Note: the PDK is modified. The flow below ran on IHP SG13G2 with a modified .lib file, in which the cells' delays, pin capacitances and power were randomly rescaled. The results are therefore not those of the original IHP SG13G2. The other PDK files (.lef, .gds, wire RC) are unchanged.

**config.mk**
```make
export PLATFORM = ihp-sg13g2
export DESIGN_NAME = fg_dac_spi_tx
export DESIGN_NICKNAME = d
export VERILOG_FILES = /design/src/rtl/fg_dac_spi_tx.sv
export SDC_FILE = /design/constraint.sdc
export NUM_CORES = 1
export LEC_CHECK = 0
export CORE_ASPECT_RATIO = 0.7
export CORE_MARGIN = 24
export CORE_UTILIZATION = 29
export CTS_CLUSTER_SIZE = 5
export DETAILED_ROUTE_END_ITERATION = 8
export DONT_BUFFER_PORTS = 1
export LIB_FILES = /design/modified/sg13g2_stdcell_typ_1p20V_25C.lib
export PLACE_DENSITY = 0.52
export SLEW_MARGIN = 20
export SYNTH_ARGS = -nofsm -noshare
export SYNTH_HDL_FRONTEND = slang
export SYNTH_SLANG_ARGS = --single-unit
```
**constraint.sdc**
```tcl
create_clock -name clk_i -period 2.95 [get_ports clk_i]
set_input_delay 0.295 -clock clk_i [delete_from_list [all_inputs] [get_ports clk_i]]
set_output_delay 0.295 -clock clk_i [all_outputs]
set_load 0.02 [all_outputs]
```
**src/rtl/fg_dac_spi_tx.sv**
```systemverilog
// SPI DAC output stage: serialises each signed sample MSB-first under an active-low
// chip select, with a one-deep pending buffer and an overrun pulse for dropped samples.
module fg_dac_spi_tx #(
    parameter int BITWIDTH      = 16,
    parameter int CLK_DIV       = 2,
    parameter int CS_GAP        = 2,
    parameter int OFFSET_BINARY = 1
) (
    input  logic                clk_i,
    input  logic                rst_i,
    input  logic                start_i,
    input  logic [BITWIDTH-1:0] data_i,
    output logic                busy_o,
    output logic                done_o,
    output logic                overrun_o,
    output logic                sclk_o,
    output logic                mosi_o,
    output logic                cs_n_o
);

    localparam int CNT_MAX = (CLK_DIV > CS_GAP) ? CLK_DIV : CS_GAP;
    localparam int CNT_W   = $clog2(CNT_MAX + 1);
    localparam int BIT_W   = (BITWIDTH > 1) ? $clog2(BITWIDTH) : 1;
    localparam logic [CNT_W-1:0] DIV_LAST = CNT_W'(CLK_DIV - 1);
    localparam logic [CNT_W-1:0] GAP_LAST = CNT_W'(CS_GAP - 1);

    typedef enum logic [2:0] {IDLE, SETUP, HIGH, LOW, GAP} state_t;

    function automatic logic [BITWIDTH-1:0] convert(input logic [BITWIDTH-1:0] d);
        logic [BITWIDTH-1:0] w;
        w = d;
        if (OFFSET_BINARY != 0) w[BITWIDTH-1] = ~d[BITWIDTH-1];
        return w;
    endfunction

    state_t              state;
    logic [CNT_W-1:0]    cnt;
    logic [BIT_W-1:0]    bit_cnt;
    logic [BITWIDTH-1:0] word;
    logic [BITWIDTH-1:0] pend_word;
    logic                pend_valid;

    logic                store;
    logic [BITWIDTH-1:0] launch_word;

    // A strobe is buffered unless it launches directly from an empty IDLE.
    always_comb begin
        store       = start_i && ((state != IDLE) || pend_valid);
        launch_word = pend_valid ? pend_word : convert(data_i);
    end

    // NOTE: every register here, including the pending buffer, is cleared by reset so a
    // stale sample can never launch after an aborted frame.
    always_ff @(posedge clk_i) begin
        if (rst_i) begin
            state      <= IDLE;
            cnt        <= '0;
            bit_cnt    <= '0;
            word       <= '0;
            pend_word  <= '0;
            pend_valid <= 1'b0;
            busy_o     <= 1'b0;
            done_o     <= 1'b0;
            overrun_o  <= 1'b0;
            sclk_o     <= 1'b0;
            mosi_o     <= 1'b0;
            cs_n_o     <= 1'b1;
        end else begin
            done_o    <= 1'b0;
            overrun_o <= 1'b0;
            case (state)
                IDLE: begin
                    if (pend_valid || start_i) begin
                        word       <= launch_word;
                        mosi_o     <= launch_word[BITWIDTH-1];
                        pend_valid <= 1'b0;
                        cs_n_o     <= 1'b0;
                        busy_o     <= 1'b1;
                        cnt        <= '0;
                        bit_cnt    <= BIT_W'(BITWIDTH - 1);
                        state      <= SETUP;
                    end
                end
                SETUP: begin
                    if (cnt == DIV_LAST) begin
                        cnt    <= '0;
                        sclk_o <= 1'b1;
                        state  <= HIGH;
                    end else begin
                        cnt <= cnt + CNT_W'(1);
                    end
                end
                HIGH: begin
                    if (cnt == DIV_LAST) begin
                        cnt    <= '0;
                        sclk_o <= 1'b0;
                        state  <= LOW;
                        // Next bit is presented on the falling edge, half a period before capture.
                        if (bit_cnt != '0) mosi_o <= word[bit_cnt - 1'b1];
                    end else begin
                        cnt <= cnt + CNT_W'(1);
                    end
                end
                LOW: begin
                    if (cnt == DIV_LAST) begin
                        cnt <= '0;
                        if (bit_cnt == '0) begin
                            cs_n_o <= 1'b1;
                            mosi_o <= 1'b0;
                            done_o <= 1'b1;
                            state  <= GAP;
                        end else begin
                            bit_cnt <= bit_cnt - 1'b1;
                            sclk_o  <= 1'b1;
                            state   <= HIGH;
                        end
                    end else begin
                        cnt <= cnt + CNT_W'(1);
                    end
                end
                GAP: begin
                    if (cnt == GAP_LAST) begin
                        cnt    <= '0;
                        busy_o <= 1'b0;
                        state  <= IDLE;
                    end else begin
                        cnt <= cnt + CNT_W'(1);
                    end
                end
                default: state <= IDLE;
            endcase

            // Placed after the FSM so a same-cycle store wins over the IDLE clear.
            if (store) begin
                pend_word  <= convert(data_i);
                pend_valid <= 1'b1;
                overrun_o  <= pend_valid && (state != IDLE);
            end
        end
    end

endmodule

```
**ihp-sg13g2_excerpts/config.mk**
```make
# From ihp-sg13g2/config.mk (excerpt)
# The design's config.mk overrides what is set with ?=.
export DONT_USE_CELLS += \
sg13g2_lgcp_1 \
sg13g2_sighold \
sg13g2_slgcp_1 \
sg13g2_dfrbp_2
export CORE_MARGIN ?= 17.5
export PLACE_DENSITY ?= 0.65
export MIN_ROUTING_LAYER    ?= Metal2
export MAX_ROUTING_LAYER    ?= Metal5
```
**ihp-sg13g2_excerpts/tech.lef**
```lef
# From ihp-sg13g2/lef/sg13g2_tech.lef (excerpt)
LAYER Metal2
  TYPE ROUTING ;
  DIRECTION VERTICAL ;
  PITCH 0.48 ;
  WIDTH 0.20 ;
END Metal2
LAYER Metal3
  TYPE ROUTING ;
  DIRECTION HORIZONTAL ;
  PITCH 0.42 ;
  WIDTH 0.20 ;
END Metal3
LAYER Metal4
  TYPE ROUTING ;
  DIRECTION VERTICAL ;
  PITCH 0.48 ;
  WIDTH 0.20 ;
END Metal4
LAYER Metal5
  TYPE ROUTING ;
  DIRECTION HORIZONTAL ;
  PITCH 0.42 ;
  WIDTH 0.20 ;
END Metal5
# From ihp-sg13g2/lef/sg13g2_stdcell.lef (excerpt)
SITE CoreSite
  CLASS CORE ;
  SIZE 0.48 BY 3.78 ;
END CoreSite
```
**ihp-sg13g2_excerpts/setRC.tcl**
```tcl
# From ihp-sg13g2/setRC.tcl (excerpt)
# Resistance in kohm and capacitance in pF, per um of wire. Final timing uses extracted values instead.
set_layer_rc -layer Metal2 -resistance 2.53519E-03 -capacitance 1.69121E-04
set_layer_rc -layer Metal3 -resistance 1.54329E-03 -capacitance 1.82832E-04
set_layer_rc -layer Metal4 -resistance 6.31424E-04 -capacitance 1.66454E-04
set_layer_rc -layer Metal5 -resistance 6.84051E-04 -capacitance 8.57431E-05
set_wire_rc -signal -resistance 2.07259E-03 -capacitance 1.73072E-04
set_wire_rc -clock -resistance 2.48603E-03 -capacitance 1.44812E-04
```
**ihp-sg13g2_excerpts/modified/cells.lib**
```liberty
/* modified .lib: these are not the original PDK's values */
/* An excerpt, not the whole library; the values are the modified ones that the flow read. It holds,
   for a selection of cell families, the type with the most instances after synthesis (run 1). Some
   cells of the worst setup path after synthesis (run 1) are included. Some of that path's arcs have
   their delay table, with only the index points near the path's slews and loads. Where several
   tables fit an arc's edges, the slowest sets its delay; tables that set no delay on this path are
   left out. Further tables are examples, with their first few index points only. Other cells,
   attributes and tables are omitted. */
/* /design/modified/sg13g2_stdcell_typ_1p20V_25C.lib (modified) */
library (sg13g2_stdcell_typ_1p20V_25C) {
  delay_model : table_lookup;
  capacitive_load_unit (1,pf);
  leakage_power_unit : "1pW";
  time_unit : "1ns";
  voltage_unit : "1V";
  nom_voltage : 1.2;
  power_lut_template (POWER_7x7ds1) {
    variable_1 : input_transition_time;
    variable_2 : total_output_net_capacitance;
  }
  lu_table_template (TIMING_DELAY_7x7ds1) {
    variable_1 : input_net_transition;
    variable_2 : total_output_net_capacitance;
  }
  power_lut_template (passive_POWER_7x1ds1) {
    variable_1 : input_transition_time;
  }
  cell (sg13g2_a21oi_1) {
    area : 9.072;
    cell_leakage_power : 264.442;
    pin (Y) {
      direction : "output";
      function : "!((A1*A2)+B1)";
      internal_power () {
        related_pin : "B1";
        rise_power (POWER_7x7ds1) {
          index_1 ("0.0186, 0.0966");
          index_2 ("0.001, 0.0234, 0.039");
          values ( \
            "0.00178587, 0.00214219, 0.00210932", \
            "0.00173854, 0.00194401, 0.00198226" \
          );
        }
      }
    }
    pin (A1) {
      direction : "input";
      capacitance : 0.00259197;
    }
    pin (A2) {
      direction : "input";
      capacitance : 0.00262256;
    }
    pin (B1) {
      direction : "input";
      capacitance : 0.00247533;
    }
  }
  cell (sg13g2_a221oi_1) {
    area : 14.5152;
    pin (Y) {
      direction : "output";
      function : "!((A1*A2)+(B1*B2)+C1)";
      timing () {
        related_pin : "B1";
        timing_sense : negative_unate;
        timing_type : combinational;
        when : "(A1 * !A2 * B2 * !C1)";
        cell_rise (TIMING_DELAY_7x7ds1) {
          index_1 ("0.0186, 0.0966");
          index_2 ("0.001, 0.0234");
          values ( \
            "0.0906638, 0.28142", \
            "0.116, 0.309652" \
          );
        }
      }
    }
    pin (A1) {
      direction : "input";
      capacitance : 0.00255123;
    }
    pin (A2) {
      direction : "input";
      capacitance : 0.00258212;
    }
    pin (B1) {
      direction : "input";
      capacitance : 0.0025151;
    }
    pin (B2) {
      direction : "input";
      capacitance : 0.00259771;
    }
    pin (C1) {
      direction : "input";
      capacitance : 0.00245607;
    }
  }
  cell (sg13g2_and2_1) {
    area : 9.072;
    cell_leakage_power : 255.955;
    pin (X) {
      direction : "output";
      function : "(A*B)";
      timing () {
        related_pin : "A";
        timing_sense : positive_unate;
        timing_type : combinational;
        cell_rise (TIMING_DELAY_7x7ds1) {
          index_1 ("0.0186, 0.0966");
          index_2 ("0.001, 0.0234");
          values ( \
            "0.0669605, 0.136433", \
            "0.0994721, 0.169927" \
          );
        }
      }
    }
    pin (A) {
      direction : "input";
      capacitance : 0.00266969;
    }
    pin (B) {
      direction : "input";
      capacitance : 0.00266293;
    }
  }
  cell (sg13g2_buf_1) {
    area : 7.2576;
    cell_leakage_power : 239.388;
    pin (X) {
      direction : "output";
      function : "A";
      timing () {
        related_pin : "A";
        timing_sense : positive_unate;
        timing_type : combinational;
        cell_rise (TIMING_DELAY_7x7ds1) {
          index_1 ("0.0186, 0.0966, 0.174");
          index_2 ("0.001, 0.0234, 0.039");
          values ( \
            "0.0432398, 0.100324, 0.138235", \
            "0.0721876, 0.129828, 0.167801", \
            "0.0902956, 0.148578, 0.186478" \
          );
        }
      }
    }
    pin (A) {
      direction : "input";
      capacitance : 0.00226339;
    }
  }
  cell (sg13g2_dfrbpq_1) {
    area : 48.9888;
    cell_leakage_power : 1097.61;
    pin (Q) {
      direction : "output";
      function : "IQ";
      timing () {
        related_pin : "CLK";
        timing_sense : non_unate;
        timing_type : rising_edge;
        cell_fall (TIMING_DELAY_7x7ds1) {
          index_1 ("0.0186, 0.0966");
          index_2 ("0.0234, 0.039");
          values ( \
            "0.236303, 0.275416", \
            "0.278944, 0.318211" \
          );
        }
      }
    }
    pin (CLK) {
      direction : "input";
      capacitance : 0.00243732;
      internal_power () {
        rise_power (passive_POWER_7x1ds1) {
          index_1 ("0.0186, 0.0966, 0.174");
          values ( \
            "0.0106049, 0.0102341, 0.0102594" \
          );
        }
      }
    }
    pin (D) {
      direction : "input";
      capacitance : 0.00124927;
    }
    pin (RESET_B) {
      direction : "input";
      capacitance : 0.00447626;
    }
    ff (IQ,IQN) {
      clear : "RESET_B'";
      clocked_on : "CLK";
      next_state : "D";
    }
  }
  cell (sg13g2_inv_1) {
    area : 5.4432;
    cell_leakage_power : 130.417;
    pin (Y) {
      direction : "output";
      function : "!(A)";
      timing () {
        related_pin : "A";
        timing_sense : negative_unate;
        timing_type : combinational;
        cell_rise (TIMING_DELAY_7x7ds1) {
          index_1 ("0.0186, 0.0966");
          index_2 ("0.001, 0.0234, 0.039");
          values ( \
            "0.0207703, 0.0857459, 0.129418", \
            "0.0402317, 0.128653, 0.174065" \
          );
        }
      }
    }
    pin (A) {
      direction : "input";
      capacitance : 0.0025807;
    }
  }
  cell (sg13g2_mux2_1) {
    area : 18.144;
    cell_leakage_power : 270.973;
    pin (X) {
      direction : "output";
      function : "(!S*A0)+(S*A1)";
      timing () {
        related_pin : "S";
        timing_sense : negative_unate;
        timing_type : combinational;
        when : "(A0 * !A1)";
        cell_fall (TIMING_DELAY_7x7ds1) {
          index_1 ("0.0186, 0.0966, 0.174, 0.3294");
          index_2 ("0.001, 0.0234");
          values ( \
            "0.137221, 0.202637", \
            "0.170272, 0.235617", \
            "0.191333, 0.256561", \
            "0.221544, 0.286865" \
          );
        }
      }
    }
    pin (A0) {
      direction : "input";
      capacitance : 0.00258591;
    }
    pin (A1) {
      direction : "input";
      capacitance : 0.00268269;
    }
    pin (S) {
      direction : "input";
      capacitance : 0.00469679;
    }
  }
  cell (sg13g2_nand2_1) {
    area : 7.2576;
    cell_leakage_power : 155.179;
    pin (Y) {
      direction : "output";
      function : "!(A*B)";
      timing () {
        related_pin : "A";
        timing_sense : negative_unate;
        timing_type : combinational;
        cell_rise (TIMING_DELAY_7x7ds1) {
          index_1 ("0.0186, 0.0966, 0.174");
          index_2 ("0.001, 0.0234");
          values ( \
            "0.0168113, 0.0642766", \
            "0.0323421, 0.0958396", \
            "0.0400927, 0.120848" \
          );
        }
      }
      internal_power () {
        related_pin : "B";
        rise_power (POWER_7x7ds1) {
          index_1 ("0.0186, 0.0966, 0.174");
          index_2 ("0.001, 0.0234, 0.039");
          values ( \
            "0.00214833, 0.00231082, 0.00228364", \
            "0.00198032, 0.00216089, 0.00216662", \
            "0.00210844, 0.00209298, 0.00213385" \
          );
        }
      }
    }
    pin (A) {
      direction : "input";
      capacitance : 0.00239532;
    }
    pin (B) {
      direction : "input";
      capacitance : 0.00247184;
    }
  }
  cell (sg13g2_nor2_1) {
    area : 7.2576;
    cell_leakage_power : 172.481;
    pin (Y) {
      direction : "output";
      function : "!(A+B)";
    }
    pin (A) {
      direction : "input";
      capacitance : 0.00319271;
    }
    pin (B) {
      direction : "input";
      capacitance : 0.00306501;
    }
  }
  cell (sg13g2_nor3_1) {
    area : 9.072;
    pin (Y) {
      direction : "output";
      function : "!(A+B+C)";
      timing () {
        related_pin : "A";
        timing_sense : negative_unate;
        timing_type : combinational;
        cell_rise (TIMING_DELAY_7x7ds1) {
          index_1 ("0.0186, 0.0966");
          index_2 ("0.001, 0.0234");
          values ( \
            "0.0690899, 0.248042", \
            "0.092106, 0.272686" \
          );
        }
      }
    }
    pin (A) {
      direction : "input";
      capacitance : 0.00316153;
    }
    pin (B) {
      direction : "input";
      capacitance : 0.00317337;
    }
    pin (C) {
      direction : "input";
      capacitance : 0.0030437;
    }
  }
  cell (sg13g2_o21ai_1) {
    area : 9.072;
    cell_leakage_power : 165.898;
    pin (Y) {
      direction : "output";
      function : "!((A1+A2)*B1)";
      timing () {
        related_pin : "A1";
        timing_sense : negative_unate;
        timing_type : combinational;
        cell_rise (TIMING_DELAY_7x7ds1) {
          index_1 ("0.0186, 0.0966");
          index_2 ("0.001, 0.0234, 0.039");
          values ( \
            "0.0601573, 0.201264, 0.297886", \
            "0.0858135, 0.230429, 0.327305" \
          );
        }
      }
    }
    pin (A1) {
      direction : "input";
      capacitance : 0.00320297;
    }
    pin (A2) {
      direction : "input";
      capacitance : 0.00317357;
    }
    pin (B1) {
      direction : "input";
      capacitance : 0.00304915;
    }
  }
  cell (sg13g2_or3_1) {
    area : 12.7008;
    cell_leakage_power : 137.773;
    pin (X) {
      direction : "output";
      function : "(A+B+C)";
      timing () {
        related_pin : "A";
        timing_sense : positive_unate;
        timing_type : combinational;
        cell_rise (TIMING_DELAY_7x7ds1) {
          index_1 ("0.0186, 0.0966");
          index_2 ("0.001, 0.0234");
          values ( \
            "0.0884423, 0.18111", \
            "0.144456, 0.237663" \
          );
        }
      }
    }
    pin (A) {
      direction : "input";
      capacitance : 0.00225698;
    }
    pin (B) {
      direction : "input";
      capacitance : 0.00219904;
    }
    pin (C) {
      direction : "input";
      capacitance : 0.00209068;
    }
  }
  cell (sg13g2_tiehi) {
    area : 7.2576;
    cell_leakage_power : 116.713;
    pin (L_HI) {
      direction : "output";
      function : "1";
    }
  }
  cell (sg13g2_xnor2_1) {
    area : 14.5152;
    cell_leakage_power : 313.575;
    pin (Y) {
      direction : "output";
      function : "!(A^B)";
      timing () {
        related_pin : "A";
        timing_sense : non_unate;
        timing_type : combinational;
        cell_rise (TIMING_DELAY_7x7ds1) {
          index_1 ("0.0186, 0.0966");
          index_2 ("0.001, 0.0234, 0.039");
          values ( \
            "0.0598357, 0.205057, 0.303982", \
            "0.0901316, 0.240441, 0.339767" \
          );
        }
      }
    }
    pin (A) {
      direction : "input";
      capacitance : 0.00601532;
    }
    pin (B) {
      direction : "input";
      capacitance : 0.00544449;
    }
  }
}
```
The following results are with the modified .lib, not the original.
### Yosys cells after proc, flatten, opt, wreduce, memory -nomap -nowiden

Index checks and enable logic that the tools add are counted.

| cells by class | value |
|---|---|
| order comparisons | 1 |
| reductions and logical operators | 27 |
| eq/ne operators | 13 |
| add/subtract/negate cells | 2 |
| bitwise operators | 4 |
| mux-type cells | 37 |

Operators by type and width:

| kind | number |
|---|---|
| 2-to-1 mux 3 bit | 6 |
| 2-to-1 mux 1 bit | 17 |
| 2-to-1 mux 16 bit | 1 |
| != test 2 bit (second input constant) | 8 |
| case mux 3 bit (5 select lines) | 1 |
| 2-to-1 mux 4 bit | 3 |
| AND reduction 5 bit | 2 |
| nonzero test 2 bit | 5 |
| nonzero test 3 bit | 3 |
| case mux 4 bit (2 select lines) | 1 |
| AND reduction 4 bit | 2 |
| == test 3 x 2 -> 1 bit (second input constant) | 2 |
| case mux 1 bit (3 select lines) | 2 |
| AND reduction 2 bit | 3 |
| AND reduction 6 bit | 1 |
| less-than comparator 4 x 5 -> 1 bit (second input constant) | 1 |
| binary-select mux 1 bit (select 4 bit) | 1 |
| zero test 4 bit | 1 |
| 2-to-1 mux 2 bit | 2 |
| NOT 1 bit | 4 |
| case mux 1 bit (2 select lines) | 2 |
| case mux 2 bit (2 select lines) | 1 |
| nonzero test 4 bit | 1 |
| OR reduction 4 bit | 1 |
| other kinds (11) | 13 |

| storage, ports and cells | value |
|---|---|
| register bits | 48 |
| logic and storage cells | 96 |
| output and inout port bits | 6 |
| bits of input ports | 19 |

### Logic depth before layout (Yosys ltp)

Gate-level depths: netlist (run 1).

| logic depth | value |
|---|---|
| depth after elaboration | 6 |
| depth in mapped cells | 8 |
| mapped depth without buffers | 5 |

### Worst setup path before layout (run 1)

Ideal clock, no wire load.

| timing path | value |
|---|---|
| path kind | register to register |
| start point | register bit_cnt[0] |
| end point | register mosi_o |
| buffers on the path | 0 |
| library setup time | 0.154 ns |
| period minus slack after synthesis | 1.082 ns |
| data required time | 2.796 ns |
| slack | 1.868 ns |
| cell stages (with the launch flop) | 6 |
| arrival time | 0.928 ns |
| cell sequence | dfrbpq_1 nor3_1 mux2_1 nor4_1 a221oi_1 a221oi_1 |

| on the way | value |
|---|---|
| cells in the longest elaborated chain, start to end | 6 |
| elaborated cells between the ends (all ways) | 11 |
| those cells by class | add/sub: 1; eq/ne: 2; mux: 5; reduce/logical: 3 |

Ends and longest elaborated chain:

| element | RTL line | text |
|---|---|---|
| from (decl) | 38 | `logic [BIT_W-1:0] bit_cnt;` |
| from (signal assigned) | 80 | `bit_cnt <= BIT_W'(BITWIDTH - 1);` |
| from (signal assigned) | 113 | `bit_cnt <= bit_cnt - 1'b1;` |
| subtractor 4 x 1 -> 4 bit | 99 | `if (bit_cnt != '0) mosi_o <= word[bit_cnt - 1'b1];` |
| binary-select mux 1 bit (select 4 bit) | 99 |  |
| 2-to-1 mux 1 bit (implied by the code) | 99 |  |
| 2-to-1 mux 1 bit | 99 |  |
| 2-to-1 mux 1 bit | 94 | `if (cnt == DIV_LAST) begin` |
| case mux 1 bit (3 select lines) | 71 | `case (state)` |
| to (signal assigned) | 75 | `mosi_o <= launch_word[BITWIDTH-1];` |
| to (signal assigned) | 99 |  |
| to (decl) | 17 | `output logic mosi_o,` |

Several ways; a longest one is shown, not always the timed one. The select of a mux whose other input is x is not followed.
A chain may end at the register's enable or synchronous reset.

### Worst setup path in the final report (run 1)

| timing path | value |
|---|---|
| start point | register state[2] |
| end point | register word[10] |

| on the way | value |
|---|---|
| cells in the longest elaborated chain, start to end | 2 |

Ends and longest elaborated chain:

| element | RTL line | text |
|---|---|---|
| from (decl) | 36 | `state_t state;` |
| from (signal assigned) | 56 | `state <= IDLE;` |
| from (signal assigned) | 81 | `state <= SETUP;` |
| from (signal assigned) | 88 | `state <= HIGH;` |
| zero test 3 bit | 71 |  |
| AND reduction 2 bit (no source line) | -- |  |
| to (signal assigned) | 74 | `word <= launch_word;` |
| to (decl) | 39 | `logic [BITWIDTH-1:0] word;` |

No other way between the ends.

### Cells and area after synthesis (run 1), for the excerpt's cell types

Instances and area:

| library cell | number | area (um^2) |
|---|---|---|
| nand2_1 | 55 | 399.2 |
| dfrbpq_1 | 48 | 2351.5 |
| a21oi_1 | 41 | 372.0 |
| nor2_1 | 29 | 210.5 |
| o21ai_1 | 28 | 254.0 |
| and2_1 | 18 | 163.3 |
| buf_1 | 15 | 108.9 |
| nor3_1 | 9 | 81.6 |
| inv_1 | 8 | 43.5 |
| a221oi_1 | 7 | 101.6 |
| mux2_1 | 4 | 72.6 |
| or3_1 | 3 | 38.1 |
| xnor2_1 | 2 | 29.0 |
| tiehi | 1 | 7.3 |
| other types (15) | 37 | 404.6 |
| all cells | 305 | 4637.6 |

### Cell delays on the worst setup path before layout (run 1)

Ideal clock, no wire load.

| start of the path | value |
|---|---|
| path kind | register to register |
| launch clock arrival | 0.0000 ns |

Arc by arc:

| library cell | timing arc | edge in and out | slew at the input (ns) | fanout | output load (pF) | arc delay (ns) |
|---|---|---|---|---|---|---|
| dfrbpq_1 | CLK -> Q | rise -> fall | 0.0000 | 8 | 0.0251 | 0.2303 |
| nor3_1 | A -> Y | fall -> rise | 0.0945 | 4 | 0.0119 | 0.1793 |
| mux2_1 | S -> X | rise -> fall | 0.1696 | 1 | 0.0032 | 0.1964 |
| nor4_1 | B -> Y | fall -> rise | 0.0371 | 1 | 0.0026 | 0.1226 |
| a221oi_1 | A2 -> Y | rise -> fall | 0.0983 | 1 | 0.0025 | 0.0912 |
| a221oi_1 | B1 -> Y | fall -> rise | 0.0665 | 1 | 0.0012 | 0.1083 |

| at the end point | value |
|---|---|
| arrival time | 0.9282 ns |
| data required time | 2.7962 ns |
| slack | 1.8680 ns |

The following results are with the modified .lib, not the original.
==> results.json, run 1 <==
{
  "cts_tree": "done",
  "postCtsSetupBuffers": 0,
  "p_per_area_nw_per_um2": 288,
  "worstHoldStart": "rst_i",
  "fin_skew_ns": 0.00232,
  "port_buffers": 0,
  "cp.arrival_ns": 1.36,
  "grt_pass1_vias": 2109,
  "synth_top_area_share": 0.507,
  "slew_viol_final": 0,
  "worstSetupPathType": "flip-flop to flip-flop",
  "fmaxAchievable_ghz": 0.746,
  "avgSynthCellArea_um2": 15.2,
  "nets": 378,
  "clockRootBuffer": "buf_8",
  "max_stage_delay_ns": 0.32,
  "n_fill_cell": 1034,
  "layout_common_cells": "nand2_1 (55), dfrbpq_1 (48), tiehi (48)",
  "register_area_um2": 2350,
  "synth_mux_area_frac": 0.0156,
  "ctsHoldBuffers": 0,
  "antenna_cells": 0,
  "crit_top_cell": "buf_1",
  "min_period_over_period": 0.455,
  "syn_to_final_growth_pct": 10.7,
  "wl_metal4_um": 32,
  "tightest_slew_ns": 0.316,
  "highest_layer": "Metal4",
  "hp-class": "input pin to flip-flop",
  "cp_num_buf_inv": 2,
  "layout-drive-gt1-share": 0.0336,
  "dp_hpwl_um": 6410,
  "status": "completed",
  "num_io_pins": 25,
  "core_um2": 15400,
  "crit_slowest_cell": "or3_1",
  "grt_max_degree": 49,
  "path_max_fanout": 8,
  "hold_depth": 1,
  "ant_nets": 0,
  "nWellTaps": 0,
  "fin_ws_ns": 1.61,
  "max_slew_margin": 0.874,
  "clockBufferDepth": 2,
  "synth-compound-area-share": 0.168,
  "antenna_found_initial": 0,
  "syn_inst": 305,
  "irDropWorstVdd_v": 0.00167,
  "fin_setup_tns_ns": 0,
  "h-tree-depth": 3,
  "r2r_slack_ns": 1.61,
  "synth_comb_area_leader": "simple AND/OR/NAND/NOR gates",
  "gp_congestion": 0.480,
  "drt-metal2-wl_um": 3780,
  "ys.flop_type": "dfrbpq_1",
  "yosys_warnings": 1,
  "cp_top_family": "simple AND/OR/NAND/NOR gates",
  "die-width_um": 199,
  "final_common_cell": "nand2_1",
  "chipHeight_um": 154,
  "hold_viol": 0,
  "holdPathEnd": "cnt[0]$_SDFFE_PP0P_",
  "netlist_area_um2": 4640,
  "yosys.cell_types.count": 29,
  "layout_min_cycle_time_ns": 1.34,
  "cts.sinks": 48,
  "cts_buffers": 9,
  "clkTransAtPathRegs_ns": 0.03,
  "vias_per_cell": 5.67,
  "final_util": 0.334,
  "drc": 0,
  "cp_cell_sequence": "or3_1, nor2_2, buf_1, buf_1, nand2_1, o21ai_1, nor2_1",
  "endpoint_kind": "flip-flop",
  "num_vias": 2025,
  "finalSetupViolations": 0,
  "synth_xor_area_frac": 0.00626,
  "overflow": 0,
  "first_pass_iters": 4,
  "p_leak_nw": 1320,
  "synthTopCellsByArea": "dfrbpq_1 (51%), nand2_1 (8.6%), a21oi_1 (8.0%), o21ai_1 (5.5%), nor2_1 (4.5%)",
  "dr.first_iter.drc_count": 109,
  "synthSimpleGateAreaFrac": 0.255,
  "drv_fanout": 0,
  "rows": 27,
  "r2r_cells": 7,
  "multi_input_area_um2": 2060,
  "synth-seq-cells": 48,
  "required_ns": 2.97,
  "insertion_delay_ns": 0.15,
  "rsz0062_at_grt": "no",
  "initial_core_util": 0.301,
  "gr-usage-all-layers": 0.0395,
  "power_w": 0.00148,
  "grt_pass1_wl_um": 13500,
  "wirelength_um": 8380,
  "cap_violations": 0,
  "die_area_um2": 30600,
  "r2r_end": "word[10]$_SDFFE_PP0P_",
  "yosysTopAreaCell": "dfrbpq_1",
  "timing.rr.start": "state[2]$_SDFFE_PP0P_",
  "ys_seq_area_frac": 0.507,
  "wl_per_cell_um": 23.5,
  "critPathLaunchType": "flip-flop",
  "cts_resized": 0,
  "post-place-ws_ns": 1.60,
  "wl_metal3_um": 4570
}
-- layout make-up --
| type | count | area share |
|---|---|---|
| Tie cell | 48 | 0.0679 |
| Inverter | 8 | 0.00848 |
| Sequential cell | 48 | 0.458 |
| Clock buffer | 9 | 0.0414 |
| Timing Repair Buffer | 16 | 0.0226 |
| Multi-Input combinational cell | 228 | 0.402 |
-- per-stage QoR --
stage | instance area [um2] | hold slack (ns) | std cells
final | 5130 | 0.209 | 357
after global routing | 5130 | 0.219 | 357
after CTS | 5130 | 0.215 | 357
after detailed placement | 4920 | 0.296 | 348
after global placement | 4920 | 0.290 | 348
after floorplan | 4980 | 0.286 | 352
-- Yosys cell counts (all sizes together) (3+ instances only) --
| cell type | number |
|---|---|
| nor4 | 5 |
| or3 | 3 |
| mux2 | 4 |
| nand2 | 55 |
| a21oi | 42 |
| dfrbpq | 48 |
| nand3 | 4 |
| nor2b | 5 |
| nor3 | 9 |
| and2 | 18 |
| o21ai | 28 |
| buf | 20 |
| or2 | 3 |
| inv | 8 |
| a221oi | 7 |
| nor2 | 30 |
| nand2b | 7 |
-- state kept, by name, summed over array words and instances (netlist names), 2 cells and up --
signal     cells
pend_word     16
word          16
bit_cnt        4
state          3
cnt            2
-- logic make-up (layout without fill, tap and decap cells) --
family	count (synthesis)	in the layout
AOI/OAI and AO/OA	80	80
xor gates and xnor gates	2	2
buffers and inverters	28	33
DFF	48	48
muxes	4	4
other	1	48
and+or+nand+nor	142	142
-- report_power, final --
group          total [W]  switching, W  internal [W]
registers       0.000946     0.0000289      0.000917
logic           0.000175     0.0000990     0.0000756
clock network   0.000355      0.000155      0.000200
total            0.00148      0.000283       0.00119
-- worst max-delay path by stage --
stage | from | end | cells after the start
finish | state[2]$_SDFFE_PP0P_ | word[10]$_SDFFE_PP0P_ | 7
global route | state[2]$_SDFFE_PP0P_ | word[12]$_SDFFE_PP0P_ | 7
CTS | state[2]$_SDFFE_PP0P_ | word[10]$_SDFFE_PP0P_ | 7
detailed placement | state[2]$_SDFFE_PP0P_ | word[10]$_SDFFE_PP0P_ | 7
global placement | state[2]$_SDFFE_PP0P_ | word[13]$_SDFFE_PP0P_ | 7
floorplan | bit_cnt[0]$_SDFFE_PP0P_ | mosi_o$_SDFFE_PP0P_ | 5
-- routing by layer --
layer   track usage  vias to the layer above
Metal1            -                     1127
Metal2       0.0789                      894
Metal3       0.0787                        4
Metal4            0                        0
Metal5            0                        -
Power figures use the tool's default switching activity.
==> run 2: changes to the inputs <==
Clock period 2.95 ns to 1.4 ns, I/O delays scaled along.
The following results are with the modified .lib, not the original.
==> run 2 against run 1 <==
First-iteration DRC count fell by 28%; clock skew rose by 0.00093 ns; clock-buffer cell count did not move; maximum frequency rose by 9.3%; register-to-register slack got worse by 1.4 ns; combinational power rose by 120%; sequential power rose by 110%; worst setup slack got worse by 1.4 ns; die area did not move; critical path depth fell by 2; flip-flop and latch count did not move; global-route usage fell by 0.057 points; largest cell class unchanged; largest power group unchanged; highest routed layer is now Metal5.
==> results.json, run 2 (synthesis results as in run 1) <==
{
  "status": "completed",
  "layout-drive-gt1-share": 0.0330,
  "core_um2": 15400,
  "p_per_area_nw_per_um2": 602,
  "num_io_pins": 25,
  "dpl-instance-area_um2": 4970,
  "first_pass_iters": 4,
  "grt_max_degree": 49,
  "hp-class": "input pin to flip-flop",
  "ctsHoldBuffers": 0,
  "required_ns": 1.40,
  "cp.arrival_ns": 1.23,
  "critPathLaunchType": "flip-flop",
  "num_vias": 2040,
  "drt-metal2-wl_um": 3900,
  "postCtsSetupBuffers": 0,
  "power_w": 0.00312,
  "ant_nets": 0,
  "fin_setup_tns_ns": 0,
  "cts_buffers": 9,
  "initial_core_util": 0.301,
  "rows": 27,
  "r2r_slack_ns": 0.17,
  "chipHeight_um": 154,
  "cp_cell_sequence": "nor3_1, mux2_1, nor4_1, a221oi_1, a221oi_1",
  "wirelength_um": 8470,
  "cts.sinks": 48,
  "wl_metal3_um": 4480,
  "crit_top_cell": "a221oi_1",
  "gp_congestion": 0.478,
  "overflow": 0,
  "finalSetupViolations": 0,
  "layout_common_cells": "nand2_1 (55), dfrbpq_1 (48), tiehi (48)",
  "port_buffers": 0,
  "drv_fanout": 0,
  "syn_to_final_growth_pct": 11.8,
  "irDropWorstVdd_v": 0.00736,
  "max_slew_margin": 0.901,
  "gr-usage-all-layers": 0.0390,
  "p_leak_nw": 1310,
  "tightest_slew_ns": 0.249,
  "final_common_cell": "nand2_1",
  "grt_pass1_vias": 2164,
  "worstSetupPathType": "flip-flop to flip-flop",
  "slew_viol_final": 0,
  "wl_metal4_um": 70,
  "rsz0062_at_grt": "no",
  "clockBufferDepth": 2,
  "grt_pass1_wl_um": 13300,
  "nets": 385,
  "antenna_found_initial": 0,
  "drc": 0,
  "die-width_um": 199,
  "wl_per_cell_um": 23.3,
  "insertion_delay_ns": 0.15,
  "fin_area_um2": 5180,
  "max_stage_delay_ns": 0.27,
  "path_max_fanout": 8,
  "clockRootBuffer": "buf_8",
  "crit_slowest_cell": "dfrbpq_1",
  "h-tree-depth": 3,
  "clkTransAtPathRegs_ns": 0.03,
  "vias_per_cell": 5.60,
  "layout_min_cycle_time_ns": 1.23,
  "cts_resized": 0,
  "endpoint_kind": "flip-flop",
  "reg_top3": "pend_word (16), word (16), bit_cnt (4)",
  "fin_skew_ns": 0.00324,
  "fmaxAchievable_ghz": 0.815,
  "die_area_um2": 30600,
  "dr.first_iter.drc_count": 79,
  "whs_ns": 0.0494,
  "min_period_over_period": 0.877,
  "antenna_cells": 0,
  "hold_viol": 0,
  "nWellTaps": 0,
  "cap_violations": 0,
  "cts_tree": "done",
  "dp_hpwl_um": 6510
}
run 2: cell type report:
class	count	area (um2)
multi-input combinational	228	2060
clock buffer	9	212
sequential	48	2350
timing repair buffer	23	167
tie	48	348
inverter	8	43.5
fill	1018	10200
run 2: routing by layer:
metal,up-vias,global-route usage,part of all wire
Metal5,-,0,0.0027
Metal1,1142,-,-
Metal3,12,0.0784,0.53
Metal4,2,0,0.0083
Metal2,884,0.0767,0.46
run 2: stage by stage:
| step | util | worst slack [ns] | cells |
|---|---|---|---|
| 5_1_grt | 0.337 | 0.122 | 364 |
| 3_5_place_dp | 0.323 | 0.194 | 355 |
| 6_report | 0.337 | 0.173 | 364 |
| 3_3_place_gp | 0.323 | 0.230 | 355 |
| 4_1_cts | 0.337 | 0.184 | 364 |
| 2_1_floorplan | - | 0.318 | 352 |
run 2: path summary, 6_finish.rpt:
check                               to  depth (start not counted)                 startpoint
min reg2reg  pend_word[2]$_SDFFE_PP0P_                          2  pend_word[2]$_SDFFE_PP0P_
max                mosi_o$_SDFFE_PP0P_                          5    bit_cnt[0]$_SDFFE_PP0P_
max reg2reg        mosi_o$_SDFFE_PP0P_                          5    bit_cnt[0]$_SDFFE_PP0P_
min                mosi_o$_SDFFE_PP0P_                          1                      rst_i
run 2: worst max-delay path, delay by kind of cell (launching register included):
| family | cells | cell delay, ns |
|---|---|---|
| AOI/OAI and AO/OA | 2 | 0.23 |
| DFF | 1 | 0.27 |
| muxes | 1 | 0.21 |
| and+or+nand+nor | 2 | 0.38 |
run 2: power by group:
group / total, W / switching (W) / internal [W]
sequential: 0.00199 / 0.0000599 / 0.00193
clock: 0.000748 / 0.000326 / 0.000421
combinational: 0.000380 / 0.000216 / 0.000164
==> run 3: changes to the inputs <==
Settings changed: ABC_AREA set to 1, CAP_MARGIN set to 20.
The following results are with the modified .lib, not the original.
==> run 3 against run 2 <==
First-iteration DRC count down 37%; power up 36%; critical endpoint is now word[11]$_SDFFE_PP0P_; flip-flop and latch count unchanged; worst setup slack better by 0.21 ns; sequential power increased by 23%; critical path type unchanged; critical path depth shrank 1; clock-buffer cell count is the same; combinational power grew to 2.8 times the previous value; synthesized area is 2.8% higher; clock power down 2.9%; worst hold slack about the same.
==> results.json, run 3 <==
{
  "cp_num_buf_inv": 1,
  "p_per_area_nw_per_um2": 814,
  "chipHeight_um": 155,
  "grt_pass1_wl_um": 13200,
  "cp_cell_sequence": "buf_1, mux2_1, o21ai_1, a21oi_1",
  "wl_metal4_um": 47,
  "cts.sinks": 48,
  "gp_congestion": 0.472,
  "max_slew_margin": 0.918,
  "antenna_cells": 0,
  "critPathLaunchType": "flip-flop",
  "dpl-instance-area_um2": 5010,
  "netlist_area_um2": 4770,
  "ant_nets": 0,
  "vias_per_cell": 5.38,
  "clockBufferDepth": 2,
  "final_common_cell": "nand2_1",
  "yosysTopAreaCell": "dfrbpq_1",
  "synth.most_common_cell": "nand2_1",
  "layout-drive-gt1-share": 0.0705,
  "initial_core_util": 0.305,
  "drt-metal2-wl_um": 3570,
  "die-width_um": 201,
  "cap_violations": 0,
  "cts_tree": "done",
  "grt_max_degree": 9,
  "cts_resized": 0,
  "fmaxAchievable_ghz": 0.986,
  "drc": 0,
  "clkTransAtPathRegs_ns": 0.02,
  "dr.first_iter.drc_count": 50,
  "tightest_slew_ns": 0.205,
  "worstHoldStart": "rst_i",
  "rows": 27,
  "nWellTaps": 0,
  "syn_inst": 325,
  "first_pass_iters": 4,
  "max_stage_delay_ns": 0.29,
  "fin_setup_tns_ns": 0,
  "cts_buffers": 9,
  "timing.rr.start": "pend_valid$_SDFFE_PP0P_",
  "synthTopCellsByCount": "nand2_1 (63), inv_1 (53), dfrbpq_1 (48)",
  "drv_fanout": 0,
  "rsz0062_at_grt": "no",
  "fin_cells": 383,
  "nets": 404,
  "wirelength_um": 8280,
  "die_area_um2": 31300,
  "cp_top_family": "flip-flops",
  "reg_top3": "pend_word (16), word (16), bit_cnt (4)",
  "overflow": 0,
  "synth_top_area_share": 0.493,
  "p_leak_nw": 1330,
  "ctsHoldBuffers": 0,
  "port_buffers": 0,
  "finalSetupViolations": 0,
  "layout_common_cells": "nand2_1 (63), inv_1 (53), dfrbpq_1 (48), tiehi (48), o21ai_1 (44)",
  "slew_viol_final": 0,
  "wl_metal3_um": 4660,
  "whs_ns": 0.0496,
  "layout_min_cycle_time_ns": 1.01,
  "crit_slowest_cell": "dfrbpq_1",
  "dp_cells": 374,
  "antenna_found_initial": 0,
  "num_vias": 2060,
  "yosys_warnings": 1,
  "path_max_fanout": 8,
  "postCtsSetupBuffers": 0,
  "fin_area_um2": 5220,
  "synthTopCellsByArea": "dfrbpq_1 (49%), nand2_1 (9.6%), o21ai_1 (8.4%), a21oi_1 (8.0%), inv_1 (6.1%)",
  "ys.flop_type": "dfrbpq_1",
  "min_period_over_period": 0.724,
  "status": "completed",
  "fin_skew_ns": 0.00237,
  "hold_viol": 0,
  "cp.arrival_ns": 1.02,
  "endpoint_kind": "flip-flop",
  "core_um2": 15600,
  "hp-class": "input pin to flip-flop",
  "yosys.cell_types.count": 24,
  "synth-seq-cells": 48,
  "worstSetupPathType": "flip-flop to flip-flop",
  "critPathLaunch": "pend_valid$_SDFFE_PP0P_",
  "h-tree-depth": 3,
  "avgSynthCellArea_um2": 14.7,
  "syn_to_final_growth_pct": 9.47,
  "ys_seq_area_frac": 0.493,
  "num_io_pins": 25,
  "grt_pass1_vias": 2233,
  "clockRootBuffer": "buf_8",
  "required_ns": 1.41,
  "dp_hpwl_um": 6840,
  "irDropWorstVdd_v": 0.00878,
  "gr-usage-all-layers": 0.0382,
  "insertion_delay_ns": 0.15,
  "wl_per_cell_um": 21.6
}
==> run 3: final cells by class <==
type	count	area, um2
Clock buffer	9	212
Fill cell	1061	10400
Inverter	58	332
Multi-Input combinational cell	204	1860
Sequential cell	48	2350
Tie cell	48	348
Timing Repair Buffer	16	116
==> run 3: cell families after synthesis <==
logic type      share of synthesized area
simple gates                        0.179
xor+xnor                          0.00304
buf+inv                             0.115
other cells                       0.00152
flops                               0.493
compound gates                      0.166
mux                                0.0419
==> run 3: final timing paths <==
check                          end  slack, ns  cells after the start
max          word[11]$_SDFFE_PP0P_       0.39                      4
min          state[2]$_SDFFE_PP0P_       0.05                      1
min reg2reg    cnt[1]$_SDFFE_PP0P_       0.28                      2
max reg2reg  word[11]$_SDFFE_PP0P_       0.39                      4
==> run 3: report_power, final <==
| part | switching [W] | internal (W) |
|---|---|---|
| sequential | 0.000173 | 0.00227 |
| clock | 0.000305 | 0.000420 |
| combinational | 0.000636 | 0.000441 |
| total | 0.00111 | 0.00313 |
==> run 3: per-layer routing <==
layer / vias up / GRT usage / part of all wire
Metal1: 1139 / - / -
Metal2: 906 / 0.0718 / 0.43
Metal3: 13 / 0.0796 / 0.56
Metal4: 2 / 0 / 0.0057
Metal5: - / 0 / 0.00048
==> run 3: stage by stage <==
stage          power (W)  worst slack [ns]  utilization
4_1_cts          0.00429             0.384        0.334
3_5_place_dp     0.00355             0.388        0.320
2_1_floorplan    0.00338             0.587            -
3_3_place_gp     0.00354             0.417        0.320
5_1_grt          0.00454             0.311        0.334
6_report         0.00425             0.386        0.334
